--- config.mk ---
export PLATFORM = asap7
export DESIGN_NAME = serial_frame_packer
export DESIGN_NICKNAME = d
export VERILOG_FILES = /design/src/rtl/serial_frame_packer.sv
export SDC_FILE = /design/constraint.sdc
export NUM_CORES = 1
export LEC_CHECK = 0
export BUFFER_PORTS_ARGS = -buffer_cell BUFx2_ASAP7_75t_R
export CORE_MARGIN = 1
export CORE_UTILIZATION = 65
export CORNER = BC
export DETAILED_ROUTE_END_ITERATION = 6
export PLACE_DENSITY = 0.85
export SETUP_SLACK_MARGIN = 15.0
export SLEW_MARGIN = 10
export SYNTH_ARGS = -nofsm -noshare
export SYNTH_HDL_FRONTEND = slang
export SYNTH_SLANG_ARGS = --single-unit
--- constraint.sdc ---
# times in ps, capacitances in fF
create_clock -name CLK -period 830 [get_ports CLK]
set_input_delay 166 -clock CLK [delete_from_list [all_inputs] [get_ports CLK]]
set_output_delay 166 -clock CLK [all_outputs]
set_load 10 [all_outputs]
--- src/rtl/serial_frame_packer.sv ---
// Packs one read request's serialized payload bytes into a framed stream:
// SOF, length, payload, XOR checksum, over a registered valid/ready output.
module serial_frame_packer #(
  parameter int         DEPTH    = 16,
  parameter logic [7:0] SOF_BYTE = 8'hA5
) (
  input  logic       CLK,
  input  logic       RESETn,
  input  logic       i_frame_start,
  input  logic [5:0] i_RCC_BUFFER_LENGTH,
  input  logic [7:0] i_serialized_output,
  input  logic       i_serialized_output_valid,
  output logic [7:0] o_byte,
  output logic       o_byte_valid,
  input  logic       i_byte_ready,
  output logic       o_frame_done,
  output logic       o_overflow,
  output logic       o_busy
);

  localparam int AW = $clog2(DEPTH);
  localparam logic [AW:0] FULL_CNT = (AW+1)'(DEPTH);

  typedef enum logic [2:0] {
    S_IDLE, S_SOF, S_LENB, S_PAYLOAD, S_CSUM
  } state_t;

  state_t        state_q, state_d;
  logic [AW-1:0] wr_ptr_q, wr_ptr_d;
  logic [AW-1:0] rd_ptr_q, rd_ptr_d;
  logic [AW:0]   count_q, count_d;
  logic [7:0]    len_q, len_d;
  logic [7:0]    rx_count_q, rx_count_d;
  logic [7:0]    tx_count_q, tx_count_d;
  logic [7:0]    csum_q, csum_d;
  logic [7:0]    obyte_q, obyte_d;
  logic          ovalid_q, ovalid_d;
  logic          done_q, done_d;
  logic          ovf_q, ovf_d;

  logic [7:0]    mem_q [DEPTH];

  logic          xfer, pop, capturing, push_req, push, abort;
  logic [AW:0]   cnt_after_pop;
  logic [7:0]    head;
  logic          head_avail;

  // Fullness is judged after this cycle's pop, so a push alongside a pop
  // into a full buffer is legal.
  always_comb begin
    xfer          = ovalid_q & i_byte_ready;
    pop           = xfer && (state_q == S_PAYLOAD);
    cnt_after_pop = count_q - (AW+1)'(pop);
    capturing     = (state_q == S_SOF) || (state_q == S_LENB) || (state_q == S_PAYLOAD);
    push_req      = i_serialized_output_valid && capturing && (rx_count_q < len_q);
    push          = push_req && (cnt_after_pop != FULL_CNT);
    abort         = push_req && !push;
    rd_ptr_d      = rd_ptr_q + AW'(pop);
    // An empty buffer being written this cycle forwards the incoming byte.
    head_avail    = (cnt_after_pop != '0) || push;
    head          = (cnt_after_pop != '0) ? mem_q[rd_ptr_d] : i_serialized_output;
  end

  always_comb begin
    state_d    = state_q;
    wr_ptr_d   = wr_ptr_q;
    count_d    = cnt_after_pop + (AW+1)'(push);
    len_d      = len_q;
    rx_count_d = rx_count_q;
    tx_count_d = tx_count_q;
    csum_d     = csum_q;
    obyte_d    = obyte_q;
    ovalid_d   = ovalid_q;
    done_d     = 1'b0;
    ovf_d      = ovf_q;

    case (state_q)
      S_IDLE: begin
        if (i_frame_start) begin
          state_d    = S_SOF;
          len_d      = {i_RCC_BUFFER_LENGTH, 2'b00};
          rx_count_d = '0;
          tx_count_d = '0;
          csum_d     = '0;
        end
      end
      S_SOF: begin
        if (xfer) begin
          state_d  = S_LENB;
          ovalid_d = 1'b0;
        end else if (!ovalid_q) begin
          obyte_d  = SOF_BYTE;
          ovalid_d = 1'b1;
        end
      end
      S_LENB: begin
        if (xfer) begin
          csum_d   = len_q;
          state_d  = (len_q == '0) ? S_CSUM : S_PAYLOAD;
          ovalid_d = 1'b0;
        end else if (!ovalid_q) begin
          obyte_d  = len_q;
          ovalid_d = 1'b1;
        end
      end
      S_PAYLOAD: begin
        if (xfer || !ovalid_q) begin
          if (pop) begin
            tx_count_d = tx_count_q + 8'd1;
            csum_d     = csum_q ^ obyte_q;
          end
          if (tx_count_d == len_q) begin
            state_d  = S_CSUM;
            ovalid_d = 1'b0;
          end else if (head_avail) begin
            obyte_d  = head;
            ovalid_d = 1'b1;
          end else begin
            ovalid_d = 1'b0;
          end
        end
      end
      S_CSUM: begin
        if (xfer) begin
          done_d   = 1'b1;
          state_d  = S_IDLE;
          ovalid_d = 1'b0;
        end else if (!ovalid_q) begin
          obyte_d  = csum_q;
          ovalid_d = 1'b1;
        end
      end
      default: state_d = S_IDLE;
    endcase

    if (push) begin
      wr_ptr_d   = wr_ptr_q + AW'(1);
      rx_count_d = rx_count_q + 8'd1;
    end

    // Overflow drops the byte, flushes the buffer and abandons the frame.
    if (abort) begin
      state_d  = S_IDLE;
      ovalid_d = 1'b0;
      done_d   = 1'b0;
      ovf_d    = 1'b1;
      wr_ptr_d = '0;
      count_d  = '0;
    end
  end

  always_ff @(posedge CLK or negedge RESETn) begin
    if (!RESETn) begin
      state_q    <= S_IDLE;
      wr_ptr_q   <= '0;
      rd_ptr_q   <= '0;
      count_q    <= '0;
      len_q      <= '0;
      rx_count_q <= '0;
      tx_count_q <= '0;
      csum_q     <= '0;
      obyte_q    <= '0;
      ovalid_q   <= 1'b0;
      done_q     <= 1'b0;
      ovf_q      <= 1'b0;
    end else begin
      state_q    <= state_d;
      wr_ptr_q   <= wr_ptr_d;
      rd_ptr_q   <= abort ? '0 : rd_ptr_d;
      count_q    <= count_d;
      len_q      <= len_d;
      rx_count_q <= rx_count_d;
      tx_count_q <= tx_count_d;
      csum_q     <= csum_d;
      obyte_q    <= obyte_d;
      ovalid_q   <= ovalid_d;
      done_q     <= done_d;
      ovf_q      <= ovf_d;
    end
  end

  // Storage needs no reset: occupancy alone defines which entries are live.
  always_ff @(posedge CLK) begin
    if (push) mem_q[wr_ptr_q] <= i_serialized_output;
  end

  assign o_byte       = obyte_q;
  assign o_byte_valid = ovalid_q;
  assign o_frame_done = done_q;
  assign o_overflow   = ovf_q;
  assign o_busy       = (state_q != S_IDLE);

endmodule
* Yosys cells after proc, flatten, opt, wreduce, memory -nomap -nowiden
Memory sizes are Yosys's and may differ from the RTL's. Cells that the tools add are included.
Storage, ports and cells: register bits 57, latch bits 0, memory bits (writable) 128, memory bits (read-only) 0, bits of input ports 19, logic and storage cells 123, memories 1
Memory list:
- mem_q | depth 16, width 8, read ports 1, clocked after Yosys merged registers in 0, write ports 1, line 41 | logic [7:0] mem_q [DEPTH];
Operators by class: add/sub/neg operators 6, $mul 0, div/mod/pow operators 0, magnitude comparators 1, equality and inequality tests 24, shifts and indexed selects 0, multiplexer cells 47, bitwise operators 2, reduce and logical (&&, ||, !) cells 30
Operator list (number):
- 8-bit two-way mux | 20
- 8-bit one-hot mux with 4 select lines | 1
- 3-bit two-way mux | 8
- 8-bit one-hot mux with 3 select lines | 1
- 2-bit != test (second input constant) | 11
- 8-bit by 1-bit adder with 8-bit output (second input constant) | 2
- 8-bit one-hot mux with 2 select lines | 1
- 3-bit one-hot mux with 5 select lines | 1
- 4-bit two-way mux | 3
- 3-bit != test (second input constant) | 4
- 1-bit two-way mux | 10
- 10-bit AND reduction | 1
- 3-bit nonzero test | 3
- 8-bit equality test | 1
- 8-bit zero test | 1
- 8-bit less-than comparator | 1
- 2-bit nonzero test | 4
- 8-bit XOR | 1
- 3-bit by 2-bit equality test with 1-bit output (second input constant) | 2
- 3-bit by 2-bit != test with 1-bit output (second input constant) | 2
- 2-bit AND reduction | 3
- 6-bit AND reduction | 1
- 5-bit by 1-bit adder with 5-bit output | 1
- 1-bit logical AND | 5
- 18 further kinds | 22

* Depth between registers and ports, before layout
Gate-level depths: netlist of run 1.
depth after elaboration 12, mapped depth 12, gate-level depth less buffers 8

* Worst setup path before layout of run 1
OpenSTA, ideal clock, no wires.
path kind input port to flip-flop, from input i_byte_ready, to memory mem_q[7][7], arrival 383.8 ps, data required time 814.9 ps, setup slack 431.2 ps, stages 12, path buffers 4, cell sequence INVx1 OR5x1 BUFx6f XNOR2x1 AND3x1 OR2x6 BUFx12f OR5x1 BUFx6f BUFx12f NAND2x2 OA21x2
Between the ends: longest elaborated chain between the ends 7
RTL lines:
- start: declaration | line 15 | input logic i_byte_ready,
- 1-bit bitwise AND | line 51 | xfer = ovalid_q & i_byte_ready;
- 1-bit logical AND | line 52 | pop = xfer && (state_q == S_PAYLOAD);
- 5-bit by 1-bit subtractor with 5-bit output | line 53 | cnt_after_pop = count_q - (AW+1)'(pop);
- 5-bit != test | line 56 | push = push_req && (cnt_after_pop != FULL_CNT);
- 1-bit logical AND | line 56
- 1-bit two-way mux | line 184 | if (push) mem_q[wr_ptr_q] <= i_serialized_output;
- 1-bit two-way mux (implied by the code) | line 184
- end: declaration | line 41
Every way passes these cells.

* Worst setup path in the final report of run 1
from input i_byte_ready, to register obyte_q[0], in the netlist o_byte[0]
Between the ends: longest elaborated chain between the ends 9, elaborated cells on any way between the ends 26, classes of those cells add/sub: 2; eq/ne: 8; mux: 8; bitwise: 1; reduce/logical: 6; memory: 1
RTL lines:
- 1-bit bitwise AND * | line 51
- 1-bit logical AND | line 52
- 4-bit by 1-bit adder with 4-bit output / 5-bit by 1-bit subtractor with 5-bit output (equally long branches) | line 58, 53
- memory read 16 x 8 bit / 5-bit nonzero test (equally long branches)
- 8-bit two-way mux | line 61 | head = (cnt_after_pop != '0) ? mem_q[rd_ptr_d] : i_serialized_output;
- 8-bit two-way mux | line 115 | end else if (head_avail) begin
- 8-bit two-way mux | line 112 | if (tx_count_d == len_q) begin
- 8-bit two-way mux | line 107 | if (xfer || !ovalid_q) begin
- 8-bit one-hot mux with 4 select lines | line 77 | case (state_q)
- end signal: assignment | line 175 | obyte_q <= obyte_d;
- end: declaration | line 36 | logic [7:0] obyte_q, obyte_d;
Mark *: on every way between the ends. The rest lies on a longest branch, timed or not. The select of a mux whose other input is x is not followed. A chain may end at the register's enable or synchronous reset.

==> summary.txt, run 1 <==
Status - complete, no violations
CTS max path bufs - 2
Most frequent cells in the layout - 158 x AND2x2, 154 x OA21x2, 144 x NAND2x1
I/O pin cnt - 31
Maximum vdd drop - 4.078 mV
Total GRT Usage - 0.1184
Root Driver - BUFx4
Routability Congestion - 0.6319
Setup Viol. Count Final - 0
CP max-delay cell - XNOR2x2
TritonCTS clock tree - done
Setup crit end kind - register
Max Slew Vio Count - 0
M3 Wirelength - 1406 um
DR vias - 9,569
# clock sinks - 185
Number of core rows - 54
Worst-Margin Slew - 192.5 ps
CP Max Fanout - 64
Cell Chain, Critical Path - BUFx2 -> INVx1 -> OR5x1 -> XNOR2x2 -> AND2x2 -> OA33x2 -> AND5x1 -> OR3x1 -> AOI21x1
Routed length on M2 - 952 um
Post-CTS resize count - 0
Grt total ovfl - 0
Crit-path leading delay family - simple AND/OR/NAND/NOR gates
CP required - 876 ps
Detailed placer's ending HPWL - 1819 um
Finished Core Util - 0.6964
YS warnings - 1
Hold WS - 37.67 ps
Cell variety after synth - 42
H-tree Lvls - 4
Power Density - 13,730 nW/um2
Unrepaired setup endpoints after global routing - no
Most common cell after layout, fill and taps aside - AND2x2
CP arrival - 488 ps
Avg Inst Size Synth - 0.1369 um2
Period utilisation layout - 0.5324
M4 WL - 301 um
Worst path bufs/invs - 2
Crit path largest cell delay - 84 ps
Hold Crit Class - reg -> reg
Cts hold-fix bufs - 0
Residual DRC - 0
Flops & latches, synth - 185
Clk Latency, worst-skew pair - 66 ps
Avg Vias per Cell - 8.048
Total power draw - 0.002070 W
Placed Cells - 1,157
Area grow syn2layout - 4.782%
First-pass GRT wire length - 4307 um
Die Ht - 16.88 um
Fillers - 1,080
Starting DRT DRC Count - 322
Die ar. - 284.9 um2
Max Clock Freq - 2.263 GHz
LEAKAGE - 88.85 nW
# diodes - 0
Final hold violations - 0
First-pass DRT Iterations - 4
Slew HR - 0.3983
DRT antenna net count - 0
Pin count of the biggest net entering global routing - 66
Vias in the first global route - 8,432
IO buf count - 30
Final Skew - 5.584 ps
Flip-flop and latch area - 58.93 um2
Startpoint Class - input pin
Crit path time final - 441.9 ps
WL/cell - 2.290 um
Syn Std Cell Area - 143.9 um2
Cell count after synthesis - 1,051
Setup_tns - 0 ps
Core area - 216.5 um2
CP Class - in -> reg
Routed wire length - 2723 um
Initial Util - 0.6646
Share of cells above drive strength 1 - 0.4209
Multi-input logic area - 74.94 um2
Non-Filler Instances - 1,189
Fin nets - 1,087
Register area share after synthesis - 0.4095
Post-CTS Setup Bufs - 0
Clock-pin slew on the worst setup and hold paths - 14 ps
Die Width - 16.88 um
Max Cap Viol - 0
CTS Buf Count - 17
==> routing by layer <==
metal / vias to the layer above / GRT usage / part of all wire
M1: 3575 / - / -
M4: 64 / 0.02884 / 0.11
M6: 0 / 0 / 0
M5: 0 / 0.02858 / 0.022
M3: 633 / 0.2487 / 0.52
M7: - / 0 / 0
M2: 5297 / 0.2702 / 0.35
==> flip-flops by register name, indices dropped and copies added (netlist names), 3 cells and up <==
name / count
rx_count_q: 8
count_q: 5
o_byte: 8
rd_ptr_q: 4
tx_count_q: 8
len_q: 6
wr_ptr_q: 4
csum_q: 8
state_q: 3
mem_q: 128
==> where the power goes <==
group	internal, W	total [W]	switching [W]
clock	0.000142	0.000302	0.000160
combinational	0.000548	0.00104	0.000489
sequential	0.000588	0.000731	0.000142
total	0.00128	0.00207	0.000792
==> per-stage QoR <==
stage / area [um2] / worst slack [ps]
finish: 150.8 / 388.1
global route: 150.8 / 381.9
detailed placement: 143.8 / 331.2
floorplan: 146.4 / 431.2
global placement: 143.8 / 336.9
CTS: 150.8 / 395.3
==> layout make-up <==
| class | count | area share |
|---|---|---|
| repair buffers | 30 | 0.01450 |
| tie cells | 57 | 0.01653 |
| clock inverters | 14 | 0.02263 |
| multi-input cells | 730 | 0.4970 |
| inverters | 47 | 0.01373 |
| flip-flops and latches | 185 | 0.3908 |
| well taps | 108 | 0.02089 |
| clock buffers | 18 | 0.02388 |
==> worst paths after layout <==
check                              from            end  slack, ps  cells past startpoint
setup / recovery           i_byte_ready      o_byte[0]        388                      9
hold / removal               o_overflow     o_overflow         38                      1
setup reg to reg             state_q[2]      o_byte[0]        419                      8
hold reg to reg              o_overflow     o_overflow         38                      1
max in group asynchronous        RESETn    wr_ptr_q[3]        651                      1
min in group asynchronous        RESETn  tx_count_q[7]        140                      1
==> kinds of logic after synthesis <==
logic type	count (synthesis)	synth area share
xor gates and xnor gates	24	0.02695
buffers and inverters	135	0.06940
and+or+nand+nor	400	0.2508
other	1	0.0003040
DFF	185	0.4095
AOI/OAI and AO/OA	306	0.2431
==> synthesized netlist by cell type, drive strengths merged <==
cell type  instances  area, um2
AND2             158      13.82
OA21             154      15.72
NAND2            146      12.89
DFFHQN           128      37.32
BUF               88      7.917
DFFASRHQN         57      21.61
INV               47      2.070
AO21              42      3.674
OA33              31      4.520
AND3              26      2.274
OAI21             24      2.799
OR3               21      1.837
XNOR2             21      3.397
AO32              13      1.516
NOR2              11     0.9623
OR4               10      1.021
AO22               8      1.050
OR2                8     0.7873
OR5                8     0.9331
AOI21              7     0.8165
AO31               6      1.400
AND4               5     0.5249
NOR3               5     0.8019
OA31               5      1.094
AOI22              4     0.5832
OA211              4     0.4666
AOI211             3     0.5249
OAI22              3     0.4374
XOR2               3     0.4811
AND5               2     0.2333
AO211              1     0.2333
AO221              1     0.1458
TIEHI              1    0.04374
No activity file was read; power rests on OpenSTA's default activity.
==> run 2: changes to the inputs <==
- CORE_UTILIZATION: 65 -> 56
- PLACE_DENSITY: 0.85 -> 0.78
- clock period: 830 -> 371 ps (I/O delays scaled with it)
==> run 2 against run 1 <==
- via count up 0.40%
- core utilization down 9.4 points
- hold slack worse by 7.3 ps
- die area up 14%
- register-to-register slack worse by 390 ps
- non-clock buffer count up 27
- design area up 1.7%
- critical path depth unchanged
- sequential share of layout area down 0.67 points
- combinational power up 130%
- clock power up 120%
- sequential power up 120%
- critical endpoint is now o_byte[6]
- highest routed layer unchanged
==> summary.txt, run 2 (same netlist as run 1, synthesis figures left out) <==
Total GRT Usage - 0.1057 (-0.01264)
Area grow syn2layout - 6.606%
Number of core rows - 59 (+9.3%)
Most common cell after layout, fill and taps aside - AND2x2
Starting DRT DRC Count - 287 (-11%)
Maximum vdd drop - 10.86 mV (+170%)
Final hold violations - 0 (unchanged)
Final Skew - 8.717 ps (+3.133 ps)
Root Driver - BUFx4
Routability Congestion - 0.5802 (-8.2%)
Slew HR - 0.3724 (-0.02595)
CP max-delay cell - DFFASRHQNx1
Clock-pin slew on the worst setup and hold paths - 14 ps (about the same)
Max layer used - M5
I/O pin cnt - 31 (unchanged)
Detailed placer's ending HPWL - 1923 um (+5.7%)
Pin count of the biggest net entering global routing - 58 (-12%)
Status - complete, no violations
H-tree Lvls - 4 (unchanged)
Core area - 254.6 um2 (+18%)
First-pass GRT wire length - 4447 um (+3.3%)
Routed length on M2 - 1036 um (+8.8%)
LEAKAGE - 92.66 nW (+4.3%)
Max reg flops - 128 (unchanged)
Placed Area - 146.7 um2 (+2.0%)
Power Density - 30,480 nW/um2 (+120%)
Max Clock Freq - 2.936 GHz
Finished Core Util - 0.6025 (-0.09393)
Fin nets - 1,114 (+2.5%)
Most frequent cells in the layout - 158 x AND2x2, 154 x OA21x2, 144 x NAND2x1
M4 WL - 263 um (-13%)
Die Width - 18.03 um (+6.8%)
Clk Latency, worst-skew pair - 69 ps (+3 ps)
# diodes - 0 (unchanged)
Post-route cell area - 153.4 um2 (+1.7%)
First-pass DRT Iterations - 4 (unchanged)
WL/cell - 2.288 um (about the same)
Top reg by flops - mem_q
Startpoint Class - register
Total power draw - 0.004676 W (+130%)
Period utilisation layout - 0.9181
Initial Util - 0.5652 (-0.09948)
CTS max path bufs - 2 (unchanged)
CP Max Fanout - 29 (-55%)
Worst-Margin Slew - 200.8 ps (+8.305 ps)
Routed wire length - 2805 um (+3.0%)
Crit-path leading delay family - simple AND/OR/NAND/NOR gates
Max Slew Vio Count - 0 (unchanged)
Grt total ovfl - 0 (unchanged)
Setup Viol. Count Final - 0 (unchanged)
Setup_tns - 0 ps (unchanged)
CP Class - reg -> reg
CP arrival - 389 ps (-99 ps)
Non-Filler Instances - 1,226 (+3.1%)
Cell Chain, Critical Path - NOR2x1 -> AND4x1 -> XNOR2x2 -> BUFx6f -> AND2x2 -> OA33x2 -> AO31x2 -> OAI21x1 -> AO21x1
Max Cap Viol - 0 (unchanged)
TritonCTS clock tree - done
DRT antenna net count - 0 (unchanged)
Die ar. - 325.1 um2 (+14%)
Post-CTS resize count - 0 (unchanged)
Post-CTS Setup Bufs - 0 (unchanged)
Worst path bufs/invs - 1 (-1)
Residual DRC - 0 (unchanged)
Share of cells above drive strength 1 - 0.4350 (+0.01411)
Unrepaired setup endpoints after global routing - no
IO buf count - 30 (unchanged)
Vias in the first global route - 8,650 (+2.6%)
CTS Buf Count - 17 (unchanged)
Crit path time final - 340.6 ps
Crit path largest cell delay - 70 ps (-14 ps)
Die Ht - 18.03 um (+6.8%)
Hold Crit Class - in -> reg
Cts hold-fix bufs - 0 (unchanged)
Setup crit end kind - register
Avg Vias per Cell - 7.836 (-2.6%)
Placed Cells - 1,194 (+3.2%)
DR vias - 9,607 (+0.40%)
CP required - 420 ps (-457 ps)
# clock sinks - 185 (unchanged)
M3 Wirelength - 1452 um (+3.3%)
run 2: changes by cell type in the layout (fill, tap and decap cells not counted):
cell | before | now
INVx5 | 2 | 0
CKINVDCx5p33 | 2 | 4
CKINVDCx11 | 1 | 0
BUFx24 | 0 | 1
BUFx3 | 0 | 22
INVx8 | 1 | 0
INVx6 | 1 | 2
CKINVDCx8 | 3 | 2
BUFx4f | 0 | 3
BUFx6f | 0 | 5
INVx3 | 1 | 2
INVx11 | 1 | 0
CKINVDCx10 | 2 | 0
run 2: per-layer routing:
metal | track usage | vias to the layer above
M4 | 0.02108 | 52
M1 | - | 3628
M6 | 0 | 0
M7 | 0 | -
M2 | 0.2468 | 5368
M5 | 0.02080 | 0
M3 | 0.2252 | 559
run 2: worst min-delay path: stages:
cell	delay, ps
BUFx2	10
AND2x2	14
AO21x1	12
run 2: where the power goes:
part | internal [W] | leakage, nW | switching [W]
logic | 0.00126 | 63.9 | 0.00111
registers | 0.00132 | 23.7 | 0.000317
clock network | 0.000353 | 5.10 | 0.000320
run 2: layout make-up:
class                           instances  area [um2]
Timing Repair Buffer                   57       4.841
Tie cell                               57       2.493
Tap cell                              118       3.441
Sequential cell                       185       58.93
Inverter                               47       2.070
Clock inverter                         10       2.304
Clock buffer                           22       4.389
Multi-Input combinational cell        730       74.94
Fill cell                            1257       101.2
run 2: final timing paths:
path                                 to                   start  slack (ps)  cells after the start
max                           o_byte[6]              state_q[0]          30                      9
min                            len_q[3]  i_RCC_BUFFER_LENGTH[1]          30                      3
max reg2reg                   o_byte[6]              state_q[0]          30                      9
min reg2reg                  o_overflow              o_overflow          38                      1
max in group asynchronous     csum_q[0]                  RESETn         280                      1
min in group asynchronous  o_frame_done                  RESETn          42                      1
run 2: metrics by stage:
stage	hold WS, ps	setup slack (ps)
final	30.32	30.40
after global routing	28.50	24.50
after CTS	32.00	35.86
after detailed placement	37.39	21.04
after global placement	37.76	22.79
after floorplan	36.03	63.97
==> run 3: changes to the inputs <==
- CELL_PAD_IN_SITES_DETAIL_PLACEMENT: not set -> 0
- CELL_PAD_IN_SITES_GLOBAL_PLACEMENT: not set -> 1
- CORE_UTILIZATION: 56 -> 55
- PLACE_DENSITY: 0.78 -> not set
- PLACE_DENSITY_LB_ADDON: not set -> 0.1
- clock period: 371 -> 420 ps (I/O delays scaled with it)
==> run 3 against run 2 <==
- sequential power is 12% lower
- global-route usage is 0.10 points higher
- hold slack better by 5.1 ps
- core utilization is 0.76 points lower
- first-iteration DRC count fell by 23%
- sequential share of layout area grew 0.10 points
- non-clock buffer count shrank 12
- largest cell class unchanged
- cell count decreased by 0.98%
- die area increased by 1.6%
- clock skew shrank 1.2 ps
- largest power group unchanged
==> summary.txt, run 3 (same netlist as run 1, synthesis figures left out) <==
Share of cells above drive strength 1 - 0.4288 (-0.006186)
Period utilisation layout - 0.8379 (-0.08020)
CTS Buf Count - 17 (unchanged)
First-pass DRT Iterations - 4 (unchanged)
Post-CTS resize count - 0 (unchanged)
H-tree Lvls - 4 (unchanged)
Number of core rows - 59 (unchanged)
Crit path largest cell delay - 67 ps (-3 ps)
CP Max Fanout - 16 (-45%)
Hold WS - 35.38 ps (+5.053 ps)
Die Width - 18.18 um (+0.80%)
Residual DRC - 0 (unchanged)
IO buf count - 30 (unchanged)
Status - complete, no violations
First-pass GRT wire length - 4457 um (+0.22%)
Gate power share - 0.499 (-0.007)
Finished Core Util - 0.5949 (-0.007633)
Maximum vdd drop - 9.065 mV (-17%)
Top reg by flops - mem_q
Starting DRT DRC Count - 221 (-23%)
Initial Util - 0.5595 (-0.005671)
Switch share - 0.3759 (+0.001604)
Cts hold-fix bufs - 0 (unchanged)
Die ar. - 330.3 um2 (+1.6%)
Fin nets - 1,102 (-1.1%)
Setup crit end kind - register
Slew HR - 0.2318 (-0.1406)
Routability Congestion - 0.5580 (-3.8%)
Clock-pin slew on the worst setup and hold paths - 16 ps (+2 ps)
Max Slew Vio Count - 0 (unchanged)
Pin count of the biggest net entering global routing - 58 (unchanged)
LEAKAGE - 91.32 nW (-1.4%)
Worst-Margin Slew - 245.8 ps (+44.98 ps)
Routed wire length - 2848 um (+1.5%)
Clock group share of total power - 0.153 (+0.009)
Reg power frac - 0.348 (-0.002)
Power Density - 27,030 nW/um2 (-11%)
Detailed placer's ending HPWL - 1912 um (-0.55%)
P_int - 0.002581 W (-12%)
CP arrival - 402 ps (+13 ps)
Crit-path leading delay family - simple AND/OR/NAND/NOR gates
CP max-delay cell - DFFASRHQNx1
# clock sinks - 185 (unchanged)
Max Cap Viol - 0 (unchanged)
Setup Viol. Count Final - 0 (unchanged)
Setup_tns - 0 ps (unchanged)
Clk Latency, worst-skew pair - 70 ps (about the same)
Root Driver - BUFx4
DRT antenna net count - 0 (unchanged)
Startpoint Class - register
Hold Crit Class - in -> async
Die Ht - 18.18 um (+0.80%)
Worst path bufs/invs - 1 (unchanged)
Max reg flops - 128 (unchanged)
CP Class - reg -> reg
Flip-flop and latch area - 58.93 um2 (unchanged)
TritonCTS clock tree - done
Core area - 257.2 um2 (+1.0%)
Most frequent cells in the layout - 158 x AND2x2, 154 x OA21x2, 144 x NAND2x1
Grt total ovfl - 0 (unchanged)
Final hold violations - 0 (unchanged)
DR vias - 9,397 (-2.2%)
I/O pin cnt - 31 (unchanged)
Multi-input logic area - 74.94 um2 (unchanged)
Post-CTS Setup Bufs - 0 (unchanged)
Sw Pwr - 0.001555 W (-11%)
Max Clock Freq - 2.842 GHz (-3.2%)
CP required - 470 ps (+51 ps)
Unrepaired setup endpoints after global routing - no
CTS max path bufs - 2 (unchanged)
Final Skew - 7.485 ps (-1.232 ps)
Avg Vias per Cell - 7.741 (-1.2%)
WL/cell - 2.346 um (+2.5%)
Most common cell after layout, fill and taps aside - AND2x2
Cell Chain, Critical Path - OR5x1 -> BUFx3 -> OA21x2 -> OR3x1 -> OA33x2 -> AO32x1 -> AOI21x1 -> AO21x1
Area grow syn2layout - 6.322%
# diodes - 0 (unchanged)
Vias in the first global route - 8,482 (-1.9%)
Total GRT Usage - 0.1067 (+0.001014)
Fillers - 1,381 (+9.9%)
Crit path time final - 351.9 ps (+11.30 ps)
[run 3: layout make-up]
| class | count | area share |
|---|---|---|
| multi-input cells | 730 | 0.4898 |
| clock inverters | 12 | 0.02049 |
| repair buffers | 45 | 0.02401 |
| clock buffers | 20 | 0.02821 |
| well taps | 118 | 0.02249 |
| inverters | 47 | 0.01353 |
| flip-flops and latches | 185 | 0.3852 |
| tie cells | 57 | 0.01629 |
[run 3: power by group through the flow]
stage	sequential (W)	combinational, W	clock [W]
global route	0.00146	0.00215	0.000657
finish	0.00144	0.00207	0.000633
CTS	0.00144	0.00207	0.000636
floorplan	0.00139	0.00198	0
detailed placement	0.00146	0.00206	0
global placement	0.00146	0.00205	0
[run 3: worst paths after layout]
kind / start / endpoint / slack, ps / cells after the start
hold reg to reg: o_overflow / o_overflow / 38 / 1
min in group CLK: o_overflow / o_overflow / 38 / 1
hold / removal: RESETn / tx_count_q[4] / 35 / 1
setup reg to reg: state_q[0] / o_byte[7] / 68 / 8
max in group asynchronous: RESETn / wr_ptr_q[3] / 307 / 1
setup / recovery: state_q[0] / o_byte[7] / 68 / 8
[run 3: stage by stage]
stage               worst slack [ps]  instances  instance area [um2]  total power [W]
floorplan                      103.2       1107                146.4         0.003365
global placement               37.05       1182                145.6         0.003512
detailed placement             36.16       1182                145.6         0.003519
CTS                            71.48       1214                153.0         0.004141
global route                   62.24       1214                153.0         0.004260
finish                         68.10       1214                153.0         0.004136
[run 3: worst reg2reg max path: stages, from the launching register on]
cell	delay (ps)
DFFASRHQNx1	67
OR5x1	63
BUFx3	31
OA21x2	24
OR3x1	55
OA33x2	46
AO32x1	24
AOI21x1	12
AO21x1	15
[run 3: per-layer routing]
layer	wire, um	global-route usage	share of wire
M2	1137	0.2528	0.40
M3	1501	0.2296	0.53
M4	179	0.01925	0.063
M5	29	0.01607	0.010
M6	0	0	0
M7	0	0	0
